--- src/rtl/i2c_slave_pkg.sv ---
// Shared definitions for the I2C slave receive path: FSM encoding, byte width,
// default address width and the TMP10X family base address.
package i2c_slave_pkg;

  typedef enum logic [2:0] {
    ST_IDLE      = 3'd0,
    ST_RECV      = 3'd1,
    ST_ACK_WAIT  = 3'd2,
    ST_ACK_DRIVE = 3'd3,
    ST_IGNORE    = 3'd4
  } state_t;

  localparam int I2C_BYTE_BITS      = 8;
  localparam int DEFAULT_ADDR_WIDTH = 7;
  localparam logic [6:0] TMP10X_BASE_ADDR = 7'h48;

endpackage

--- src/rtl/i2c_glitch_filter.sv ---
// Two-flop synchroniser followed by a saturating run-length filter; latency 2+FILTER_DEPTH clk.
// The output only follows the input after FILTER_DEPTH consecutive differing samples.
module i2c_glitch_filter #(
  parameter int FILTER_DEPTH = 3
) (
  input  logic clk,
  input  logic rst,
  input  logic raw,
  output logic filt
);

  logic       sync1;
  logic       sync2;
  logic [3:0] run_cnt;

  always_ff @(posedge clk or posedge rst) begin
    if (rst) begin
      sync1   <= 1'b1;
      sync2   <= 1'b1;
      run_cnt <= '0;
      filt    <= 1'b1;
    end else begin
      sync1 <= raw;
      sync2 <= sync1;
      // Any sample agreeing with the current output restarts the run.
      if (sync2 == filt) begin
        run_cnt <= '0;
      end else if (run_cnt == 4'(FILTER_DEPTH - 1)) begin
        filt    <= sync2;
        run_cnt <= '0;
      end else begin
        run_cnt <= run_cnt + 4'd1;
      end
    end
  end

endmodule

--- src/rtl/i2c_slave_rx_frontend.sv ---
// I2C slave receive front end: filtered START/STOP detection, MSB-first byte shifting,
// ACK drive on the 9th clock, and address/RW extraction from the first byte after START.
module i2c_slave_rx_frontend
  import i2c_slave_pkg::*;
#(
  parameter int LENGTH       = DEFAULT_ADDR_WIDTH,
  parameter int FILTER_DEPTH = 3
) (
  input  logic              Clk,
  input  logic              Rst,
  input  logic              Scl,
  input  logic              SdaIn,
  output logic              SdaOe,
  input  logic              AckEnable,
  output logic [7:0]        ByteData,
  output logic              ByteValid,
  output logic              AddrPhase,
  output logic [LENGTH-1:0] Address,
  output logic              RwBit,
  output logic              StartDet,
  output logic              StopDet,
  output logic              Busy
);

  logic scl_f, sda_f;
  logic scl_q, sda_q;
  logic start_cond, stop_cond, scl_rise, scl_fall;

  state_t      state, state_nxt;
  logic [3:0]  cnt, cnt_nxt;
  logic [6:0]  shreg, shreg_nxt;
  logic [7:0]  new_byte;

  logic [7:0]        data_nxt;
  logic              valid_nxt, aph_nxt, rw_nxt, start_nxt, stop_nxt, busy_nxt, oe_nxt;
  logic [LENGTH-1:0] addr_nxt;

  i2c_glitch_filter #(.FILTER_DEPTH(FILTER_DEPTH)) u_scl_filt (
    .clk  (Clk),
    .rst  (Rst),
    .raw  (Scl),
    .filt (scl_f)
  );

  i2c_glitch_filter #(.FILTER_DEPTH(FILTER_DEPTH)) u_sda_filt (
    .clk  (Clk),
    .rst  (Rst),
    .raw  (SdaIn),
    .filt (sda_f)
  );

  assign start_cond = scl_f & sda_q & ~sda_f;
  assign stop_cond  = scl_f & ~sda_q & sda_f;
  assign scl_rise   = scl_f & ~scl_q;
  assign scl_fall   = ~scl_f & scl_q;
  assign new_byte   = {shreg, sda_f};

  always_ff @(posedge Clk or posedge Rst) begin
    if (Rst) begin
      scl_q     <= 1'b1;
      sda_q     <= 1'b1;
      state     <= ST_IDLE;
      cnt       <= '0;
      shreg     <= '0;
      ByteData  <= '0;
      ByteValid <= 1'b0;
      AddrPhase <= 1'b0;
      Address   <= '0;
      RwBit     <= 1'b0;
      StartDet  <= 1'b0;
      StopDet   <= 1'b0;
      Busy      <= 1'b0;
      SdaOe     <= 1'b0;
    end else begin
      scl_q     <= scl_f;
      sda_q     <= sda_f;
      state     <= state_nxt;
      cnt       <= cnt_nxt;
      shreg     <= shreg_nxt;
      ByteData  <= data_nxt;
      ByteValid <= valid_nxt;
      AddrPhase <= aph_nxt;
      Address   <= addr_nxt;
      RwBit     <= rw_nxt;
      StartDet  <= start_nxt;
      StopDet   <= stop_nxt;
      Busy      <= busy_nxt;
      SdaOe     <= oe_nxt;
    end
  end

  always_comb begin
    state_nxt = state;
    cnt_nxt   = cnt;
    shreg_nxt = shreg;
    data_nxt  = ByteData;
    valid_nxt = 1'b0;
    aph_nxt   = AddrPhase;
    addr_nxt  = Address;
    rw_nxt    = RwBit;
    start_nxt = 1'b0;
    stop_nxt  = 1'b0;
    busy_nxt  = Busy;
    oe_nxt    = SdaOe;

    // Bus conditions override any SCL edge seen in the same cycle.
    if (stop_cond) begin
      stop_nxt  = 1'b1;
      state_nxt = ST_IDLE;
      busy_nxt  = 1'b0;
      oe_nxt    = 1'b0;
      aph_nxt   = 1'b0;
      cnt_nxt   = '0;
    end else if (start_cond) begin
      start_nxt = 1'b1;
      state_nxt = ST_RECV;
      busy_nxt  = 1'b1;
      oe_nxt    = 1'b0;
      aph_nxt   = 1'b1;
      cnt_nxt   = '0;
    end else begin
      case (state)
        ST_RECV: begin
          if (scl_rise) begin
            shreg_nxt = new_byte[6:0];
            cnt_nxt   = cnt + 4'd1;
            if (cnt == 4'(I2C_BYTE_BITS - 1)) begin
              data_nxt  = new_byte;
              valid_nxt = 1'b1;
              if (AddrPhase) begin
                addr_nxt = new_byte[7 -: LENGTH];
                rw_nxt   = new_byte[0];
              end
              state_nxt = ST_ACK_WAIT;
            end
          end
        end
        ST_ACK_WAIT: begin
          if (scl_fall) begin
            if (AckEnable) begin
              oe_nxt    = 1'b1;
              state_nxt = ST_ACK_DRIVE;
            end else begin
              oe_nxt    = 1'b0;
              state_nxt = ST_IGNORE;
            end
          end
        end
        ST_ACK_DRIVE: begin
          if (scl_fall) begin
            oe_nxt = 1'b0;
            // A read request hands the bus over to the transmit block.
            if (AddrPhase && RwBit) begin
              state_nxt = ST_IGNORE;
            end else begin
              state_nxt = ST_RECV;
              aph_nxt   = 1'b0;
              cnt_nxt   = '0;
            end
          end
        end
        ST_IGNORE: begin
          oe_nxt = 1'b0;
        end
        default: begin
        end
      endcase
    end
  end

endmodule

--- config.mk ---
export PLATFORM = ihp-sg13g2
export DESIGN_NAME = i2c_slave_rx_frontend
export DESIGN_NICKNAME = d
export VERILOG_FILES = /design/src/rtl/i2c_slave_pkg.sv /design/src/rtl/i2c_glitch_filter.sv /design/src/rtl/i2c_slave_rx_frontend.sv
export SDC_FILE = /design/constraint.sdc
export NUM_CORES = 1
export LEC_CHECK = 0
export ABC_AREA = 1
export BUFFER_PORTS_ARGS = -buffer_cell sg13g2_buf_2
export CAP_MARGIN = 20
export CORE_AREA = 17 17 104 107
export DETAILED_ROUTE_END_ITERATION = 8
export DIE_AREA = 0 0 121 124
export PLACE_DENSITY_LB_ADDON = 0.25
export SYNTH_ARGS = -nofsm -noshare
export SYNTH_HDL_FRONTEND = slang
export SYNTH_SLANG_ARGS = --single-unit
--- constraint.sdc ---
create_clock -name Clk -period 1.7 [get_ports Clk]
set_clock_uncertainty 0.15 [all_clocks]
set_input_delay 0 -clock Clk [delete_from_list [all_inputs] [get_ports Clk]]
set_output_delay 0 -clock Clk [all_outputs]
set_load 0.005 [all_outputs]
==> impl_metrics.prom, run 1 <==
# TYPE chip_impl_metric gauge
chip_impl_metric{name="drv_cap",unit=""} 0
chip_impl_info{name="grt_setup_unrepaired",value="false"} 1
chip_impl_metric{name="portBuffers",unit=""} 26
chip_impl_metric{name="total_leakage_power",unit="nW"} 203
chip_impl_metric{name="max-clock-path-buffers",unit=""} 2
chip_impl_metric{name="timing_worst_slew_pin_value",unit="ns"} 0.229
chip_impl_metric{name="cp.required",unit="ns"} 1.67
chip_impl_metric{name="final_nets",unit=""} 305
chip_impl_info{name="end_kind",value="register"} 1
chip_impl_metric{name="finalWorstPathRequiredPeriod",unit="ns"} 1.46
chip_impl_metric{name="drt_wl_total",unit="µm"} 6100
chip_impl_metric{name="detailroute.via_count",unit=""} 1723
chip_impl_metric{name="synth_top_area_share",unit="%"} 60.5
chip_impl_metric{name="post_drt_via_cell_ratio",unit=""} 5.71
chip_impl_metric{name="ctsResizeCount",unit=""} 0
chip_impl_metric{name="synth-seq-area-share",unit="%"} 60.5
chip_impl_metric{name="clock_edge_transition_at_the_registers_on_the_reported_setup_and_hold_paths",unit="ns"} 0.05
chip_impl_metric{name="power_per_cell_area",unit="nW/µm²"} 716
chip_impl_metric{name="gp_congestion",unit=""} 0.461
chip_impl_metric{name="std_cell_rows",unit=""} 23
chip_impl_info{name="startpoint_type",value="register"} 1
chip_impl_metric{name="routed_wl_per_cell",unit="µm"} 20.2
chip_impl_metric{name="holdBufCountCts",unit=""} 4
chip_impl_info{name="cts-root-buf",value="sg13g2_buf_4"} 1
chip_impl_info{name="min_path_type",value="register to register"} 1
chip_impl_metric{name="min_period_over_period",unit="%"} 86.1
chip_impl_info{name="run_status",value="finished, final reports clean"} 1
chip_impl_metric{name="yosys_register_bits",unit=""} 52
chip_impl_info{name="synth_top_flop_cell",value="sg13g2_dfrbpq_1"} 1
chip_impl_metric{name="fmaxAchievable",unit="GHz"} 0.683
chip_impl_metric{name="post_synth_inst_count",unit=""} 250
chip_impl_metric{name="tritoncts.num_buffers",unit=""} 9
chip_impl_metric{name="floorplan.initialDensity",unit="%"} 56.1
chip_impl_metric{name="ys.warnings.count",unit=""} 1
chip_impl_metric{name="first_global_vias",unit=""} 1785
chip_impl_metric{name="groute.usage.overall",unit="%"} 6.10
chip_impl_metric{name="placement.setup.worst_slack",unit="ns"} 0.235
chip_impl_metric{name="antenna_cells",unit=""} 0
chip_impl_metric{name="grt_first_pass_wirelength",unit="µm"} 10300
chip_impl_metric{name="largest_net_degree_at_the_start_of_global_routing",unit=""} 9
chip_impl_metric{name="drtPass1Iterations",unit=""} 4
chip_impl_metric{name="post-route-drc-count",unit=""} 0
chip_impl_metric{name="max_slew_margin",unit="%"} 90.9
chip_impl_metric{name="cts.sink_count",unit=""} 52
chip_impl_metric{name="vdd_drop_max",unit="V"} 0.00513
chip_impl_metric{name="worst_ep_arrival_time",unit="ns"} 1.43
chip_impl_metric{name="final-max-slew-violation-count",unit=""} 0
chip_impl_metric{name="fraction_of_layout_cells_with_a_size_suffix_above_1",unit="%"} 16.2
chip_impl_metric{name="combined_area_of_all_synthesized_cells",unit="µm²"} 4210
chip_impl_metric{name="drtAntennaViolNets",unit=""} 0
chip_impl_metric{name="reg2reg_slack",unit="ns"} 0.24
chip_impl_info{name="crit_chain",value="nor3_2, nor2_2, nand3_1, nor2b_2, buf_2, buf_2, nand3_1, nand2_1"} 1
chip_impl_info{name="path_class",value="register to register"} 1
chip_impl_metric{name="cts.repair_timing.setup_buffer_count",unit=""} 0
chip_impl_metric{name="floorplan.tapcells",unit=""} 0
chip_impl_metric{name="synth_area_per_cell",unit="µm²"} 16.9
chip_impl_info{name="netlist_top_cells_count",value="sg13g2_dfrbpq_1 (52), sg13g2_nand2_1 (52), sg13g2_nor2_1 (29)"} 1
chip_impl_metric{name="grt_antenna_before_repair",unit=""} 0
chip_impl_metric{name="core_area",unit="µm²"} 7510
chip_impl_metric{name="postSynthNetCount",unit=""} 255
chip_impl_metric{name="number_of_unique_standard_cell_types_used_by_synthesis",unit=""} 24
chip_impl_metric{name="die_ar",unit="µm²"} 15000
chip_impl_metric{name="fp.dieH",unit="µm"} 124
chip_impl_metric{name="setup_viol",unit=""} 0
chip_impl_info{name="worst_path_max_delay_cell",value="sg13g2_dfrbpq_1"} 1
chip_impl_metric{name="initialDrtViolationCount",unit=""} 76
chip_impl_metric{name="grt-ovfl-total",unit=""} 0
chip_impl_metric{name="filler_cell_count",unit=""} 374
chip_impl_metric{name="dieWidth",unit="µm"} 121
chip_impl_metric{name="crit_path_max_fanout",unit=""} 8
chip_impl_metric{name="clk_latency",unit="ns"} 0.23
chip_impl_metric{name="cp_max_stage_delay",unit="ns"} 0.29
chip_impl_metric{name="final-hold-violation-count",unit=""} 0
chip_impl_info{name="cts_tree",value="done"} 1
chip_impl_metric{name="io_pins",unit=""} 27
chip_impl_metric{name="hpwlAfterDp",unit="µm"} 4720
chip_impl_metric{name="drv_fanout",unit=""} 0
chip_impl_metric{name="tns",unit="ns"} 0
chip_impl_metric{name="area.growth.synth_to_final",unit="%"} 11.1
chip_impl_metric{name="cts-htree-levels",unit=""} 3
chip_impl_info{name="top_cells_by_area_synth",value="sg13g2_dfrbpq_1 (60%), sg13g2_nand2_1 (9.0%), sg13g2_nand3_1 (5.6%)"} 1
chip_impl_info{name="synth_top_cell_by_area",value="sg13g2_dfrbpq_1"} 1
chip_impl_metric{name="timing.final.ws_setup",unit="ns"} 0.236
-- final timing paths --
check,from,end,cells past startpoint
max,u_sda_filt.filt,Address[6],8
min in group asynchronous,Rst,u_sda_filt.run_cnt[1],3
min,u_sda_filt.sync1,u_sda_filt.sync2,0
min reg2reg,u_sda_filt.sync1,u_sda_filt.sync2,0
max reg2reg,u_sda_filt.filt,Address[6],8
max in group asynchronous,Rst,shreg[2],5
-- critical path, delay by kind of cell (launching register included) --
family	cells	cell delay, ns
buffers and inverters	2	0.27
flip-flops	1	0.29
AND/OR/NAND/NOR	6	0.65
-- registers in the layout (all words and copies together) (netlist names), 3 cells and up --
name and cells:
u_sda_filt.run_cnt 4, cnt 4, state 3, u_scl_filt.run_cnt 4, ByteData 8, shreg 7
Address 7
-- kinds of logic (layout without fill, tap and decap cells) --
family | count (synthesis) | after routing | synth area share, %
buffers and inverters | 35 | 87 | 6.37
and+or+nand+nor | 129 | 129 | 25.2
AOI/OAI and AO/OA | 30 | 30 | 6.55
xor gates and xnor gates | 4 | 4 | 1.38
DFF | 52 | 52 | 60.5
-- placed cells by master, fill, tap and decap left out, drive strengths merged --
cell	count
nand4	4
dlygate4sd3	4
nand3	26
a21o	1
o21ai	15
xor2	1
nand2	53
nor2	32
buf	50
inv	33
nor3	8
dfrbpq	52
a21oi	14
nor2b	3
nand2b	3
xnor2	3
-- area by class of cell --
cell class | instances | area [µm²] | area share, %
clock inverter | 4 | 21.8 | 0.465
inverter | 29 | 167 | 3.57
sequential | 52 | 2550 | 54.4
multi-input combinational | 163 | 1400 | 29.9
timing repair buffer | 45 | 415 | 8.88
clock buffer | 9 | 131 | 2.79
-- power breakdown --
group / internal [mW] / total, mW / switching [mW]
sequential: 2.02 / 2.17 / 0.148
combinational: 0.286 / 0.731 / 0.445
clock: 0.202 / 0.450 / 0.248
-- layer usage --
| layer | share of wire [%] | up-vias | GRT usage (%) | wire (µm) |
|---|---|---|---|---|
| Metal1 | - | 944 | - | - |
| Metal2 | 54 | 762 | 15.5 | 3320 |
| Metal3 | 44 | 17 | 9.50 | 2680 |
| Metal4 | 1.7 | 0 | 0 | 105 |
| Metal5 | 0 | - | 0 | 0 |
-- stage by stage --
| step | power, mW | cells | instance area [µm²] | util, % | hold WS [ns] |
|---|---|---|---|---|---|
| after floorplan | 2.71 | 250 | 4210 | - | -0.0992 |
| after detailed placement | 2.93 | 285 | 4460 | 59.4 | -0.0359 |
| after global placement | 2.91 | 285 | 4460 | 59.4 | -0.0392 |
| after CTS | 3.38 | 302 | 4680 | 62.3 | 0.0476 |
| final | 3.35 | 302 | 4680 | 62.3 | 0.0474 |
| after global routing | 3.56 | 302 | 4680 | 62.3 | 0.0500 |
Power figures use the tool's default switching activity.
==> run 2, diff against run 1 <==
--- a/config.mk
+++ b/config.mk
@@ -6,11 +6,12 @@
 export NUM_CORES = 1
 export LEC_CHECK = 0
 export ABC_AREA = 1
-export BUFFER_PORTS_ARGS = -buffer_cell sg13g2_buf_2
 export CAP_MARGIN = 20
-export CORE_AREA = 17 17 104 107
+export CORE_AREA = 17 17 106 109
+export CTS_CLUSTER_DIAMETER = 40
 export DETAILED_ROUTE_END_ITERATION = 8
-export DIE_AREA = 0 0 121 124
+export DIE_AREA = 0 0 123 126
+export DONT_BUFFER_PORTS = 1
 export PLACE_DENSITY_LB_ADDON = 0.25
 export SYNTH_ARGS = -nofsm -noshare
 export SYNTH_HDL_FRONTEND = slang
==> constraint.sdc (replaced) <==
create_clock -name Clk -period 1.3 [get_ports Clk]
set_clock_uncertainty 0.15 [all_clocks]
set_input_delay 0 -clock Clk [delete_from_list [all_inputs] [get_ports Clk]]
set_output_delay 0 -clock Clk [all_outputs]
set_load 0.005 [all_outputs]
==> impl_metrics.prom, run 2 (synthesis gave the netlist of run 1 again) <==
# TYPE chip_impl_metric gauge
chip_impl_metric{name="cts.sink_count",unit=""} 52
chip_impl_metric{name="layout.cell_area.non_filler",unit="µm²"} 4630
chip_impl_metric{name="first_global_vias",unit=""} 1716
chip_impl_metric{name="clock_edge_transition_at_the_registers_on_the_reported_setup_and_hold_paths",unit="ns"} 0.05
chip_impl_metric{name="portBuffers",unit=""} 0
chip_impl_info{name="run_status",value="finished, final reports clean"} 1
chip_impl_metric{name="drv_fanout",unit=""} 0
chip_impl_info{name="end_kind",value="register"} 1
chip_impl_metric{name="post_drt_via_cell_ratio",unit=""} 5.75
chip_impl_metric{name="power_per_cell_area",unit="nW/µm²"} 962
chip_impl_metric{name="setup_viol",unit=""} 0
chip_impl_metric{name="drtPass1Iterations",unit=""} 4
chip_impl_metric{name="clk_latency",unit="ns"} 0.23
chip_impl_metric{name="largest_net_degree_at_the_start_of_global_routing",unit=""} 9
chip_impl_metric{name="antenna_cells",unit=""} 0
chip_impl_metric{name="floorplan.tapcells",unit=""} 0
chip_impl_metric{name="final-hold-violation-count",unit=""} 0
chip_impl_metric{name="initialDrtViolationCount",unit=""} 75
chip_impl_metric{name="fraction_of_layout_cells_with_a_size_suffix_above_1",unit="%"} 10.5
chip_impl_metric{name="tns",unit="ns"} 0
chip_impl_metric{name="dieWidth",unit="µm"} 123
chip_impl_metric{name="final_nets",unit=""} 299
chip_impl_info{name="crit_family",value="simple AND/OR/NAND/NOR gates"} 1
chip_impl_metric{name="io_pins",unit=""} 27
chip_impl_metric{name="max_slew_margin",unit="%"} 91.5
chip_impl_info{name="startpoint_type",value="register"} 1
chip_impl_metric{name="grt_first_pass_wirelength",unit="µm"} 9950
chip_impl_metric{name="hold_ws",unit="ns"} 0.0245
chip_impl_metric{name="grt-ovfl-total",unit=""} 0
chip_impl_metric{name="worst_ep_arrival_time",unit="ns"} 1.17
chip_impl_metric{name="cp_max_stage_delay",unit="ns"} 0.25
chip_impl_metric{name="die_ar",unit="µm²"} 15500
chip_impl_info{name="layout_commonest_cell",value="sg13g2_nand2_1"} 1
chip_impl_metric{name="std_cell_rows",unit=""} 23
chip_impl_info{name="worst_path_max_delay_cell",value="sg13g2_dfrbpq_2"} 1
chip_impl_metric{name="min_period_over_period",unit="%"} 92.8
chip_impl_metric{name="floorplan.initialDensity",unit="%"} 54.9
chip_impl_metric{name="power",unit="mW"} 4.46
chip_impl_metric{name="total_leakage_power",unit="nW"} 210
chip_impl_metric{name="drv_cap",unit=""} 0
chip_impl_metric{name="filler_cell_count",unit=""} 410
chip_impl_metric{name="finish.utilization",unit="%"} 60.3
chip_impl_info{name="path_class",value="register to register"} 1
chip_impl_metric{name="dr_wl_metal3",unit="µm"} 2690
chip_impl_metric{name="finalWorstPathRequiredPeriod",unit="ns"} 1.21
chip_impl_metric{name="core_area",unit="µm²"} 7680
chip_impl_info{name="min_path_type",value="primary input to register"} 1
chip_impl_metric{name="cp.required",unit="ns"} 1.27
chip_impl_metric{name="grt_antenna_before_repair",unit=""} 0
chip_impl_metric{name="timing_worst_slew_pin_value",unit="ns"} 0.214
chip_impl_metric{name="gp_congestion",unit=""} 0.474
chip_impl_info{name="registers.top_by_ff_count",value="ByteData"} 1
chip_impl_info{name="crit_chain",value="nor3_2, nor2_2, buf_1, nand3_1, buf_1, nand3_1, nand2_1"} 1
chip_impl_info{name="cts_tree",value="done"} 1
chip_impl_metric{name="fmaxAchievable",unit="GHz"} 0.829
chip_impl_info{name="most-common-layout-cells",value="sg13g2_nand2_1 (51), sg13g2_dfrbpq_1 (50), sg13g2_inv_1 (30), sg13g2_buf_1 (30), sg13g2_nor2_1 (27)"} 1
chip_impl_metric{name="timing.critical_path.buf_inv",unit=""} 2
chip_impl_metric{name="groute.usage.overall",unit="%"} 5.76
chip_impl_metric{name="vdd_drop_max",unit="V"} 0.00548
chip_impl_metric{name="routed_wl_per_cell",unit="µm"} 20.6
chip_impl_metric{name="drtAntennaViolNets",unit=""} 0
chip_impl_metric{name="place_area",unit="µm²"} 4360
chip_impl_metric{name="max-clock-path-buffers",unit=""} 2
chip_impl_metric{name="final-max-slew-violation-count",unit=""} 0
chip_impl_info{name="regs_by_ff_count",value="ByteData (8), Address (7), shreg (7)"} 1
chip_impl_metric{name="post-route-drc-count",unit=""} 0
chip_impl_metric{name="detailroute.via_count",unit=""} 1703
chip_impl_metric{name="cts-htree-levels",unit=""} 3
chip_impl_metric{name="tritoncts.num_buffers",unit=""} 9
chip_impl_metric{name="detail_route_metal4_wl",unit="µm"} 149
chip_impl_metric{name="area.growth.synth_to_final",unit="%"} 9.99
chip_impl_metric{name="hpwlAfterDp",unit="µm"} 4680
chip_impl_metric{name="fp.dieH",unit="µm"} 126
chip_impl_metric{name="drt_wl_total",unit="µm"} 6110
chip_impl_metric{name="flip_flop_count_of_the_largest_register_after_layout",unit=""} 8
chip_impl_metric{name="detail_route.wirelength.metal2",unit="µm"} 3230
chip_impl_info{name="cts-root-buf",value="sg13g2_buf_4"} 1
chip_impl_metric{name="crit_path_max_fanout",unit=""} 8
-- run 2: cell count changes in the layout (fill, tap and decap cells not counted), moves of 2 or more --
cell,change
sg13g2_buf_2,-26
sg13g2_buf_1,+18
sg13g2_nor2_2,+2
sg13g2_dfrbpq_1,-2
sg13g2_dfrbpq_2,+2
sg13g2_nor2_1,-2
-- run 2: per-stage QoR --
stage	cells	setup slack (ns)
4_1_cts	292	0.00451
3_5_place_dp	275	0.0162
5_1_grt	296	-0.0116
6_report	296	0.0942
3_3_place_gp	275	0.0291
2_1_floorplan	250	0.0320
-- run 2: cell type report --
class / instances / area, µm² / share of cell area, %
repair buffers: 39 / 348 / 7.52
inverters: 29 / 167 / 3.60
clock inverters: 4 / 21.8 / 0.470
flip-flops and latches: 52 / 2550 / 55.1
clock buffers: 9 / 131 / 2.82
multi-input cells: 163 / 1420 / 30.5
-- run 2: report_power, final --
part | total, mW | internal, mW | switching [mW]
combinational | 1.05 | 0.407 | 0.640
clock | 0.591 | 0.264 | 0.327
sequential | 2.82 | 2.65 | 0.171
total | 4.46 | 3.32 | 1.14
-- run 2: final timing paths --
path,from,to,slack [ns],cells after the start
worst min-delay path,SdaIn,u_sda_filt.sync1,0.02,2
worst max register to register,u_scl_filt.filt,cnt[3],0.09,7
worst min register to register,u_sda_filt.sync1,u_sda_filt.sync2,0.05,0
min in group asynchronous,Rst,ByteData[4],0.29,2
max in group asynchronous,Rst,Address[5],0.39,4
worst max-delay path,u_scl_filt.filt,cnt[3],0.09,7
-- run 2: what timing repair did --
| item | in CTS | in global routing |
|---|---|---|
| resized for setup | 0 | 8 |
| endpoints found under the hold margin | 11 | 0 |
| setup buffers | 0 | 4 |
| hold buffers | 4 | 0 |
| setup endpoints to repair | 0 | 24 |
-- run 2: metal layers --
metal   part of all wire [%]  vias up  global-route usage, %
Metal1                     -      936                      -
Metal2                    53      741                   14.6
Metal3                    44       24                   9.15
Metal4                   2.4        2                 0.0924
Metal5                  0.56        -                      0
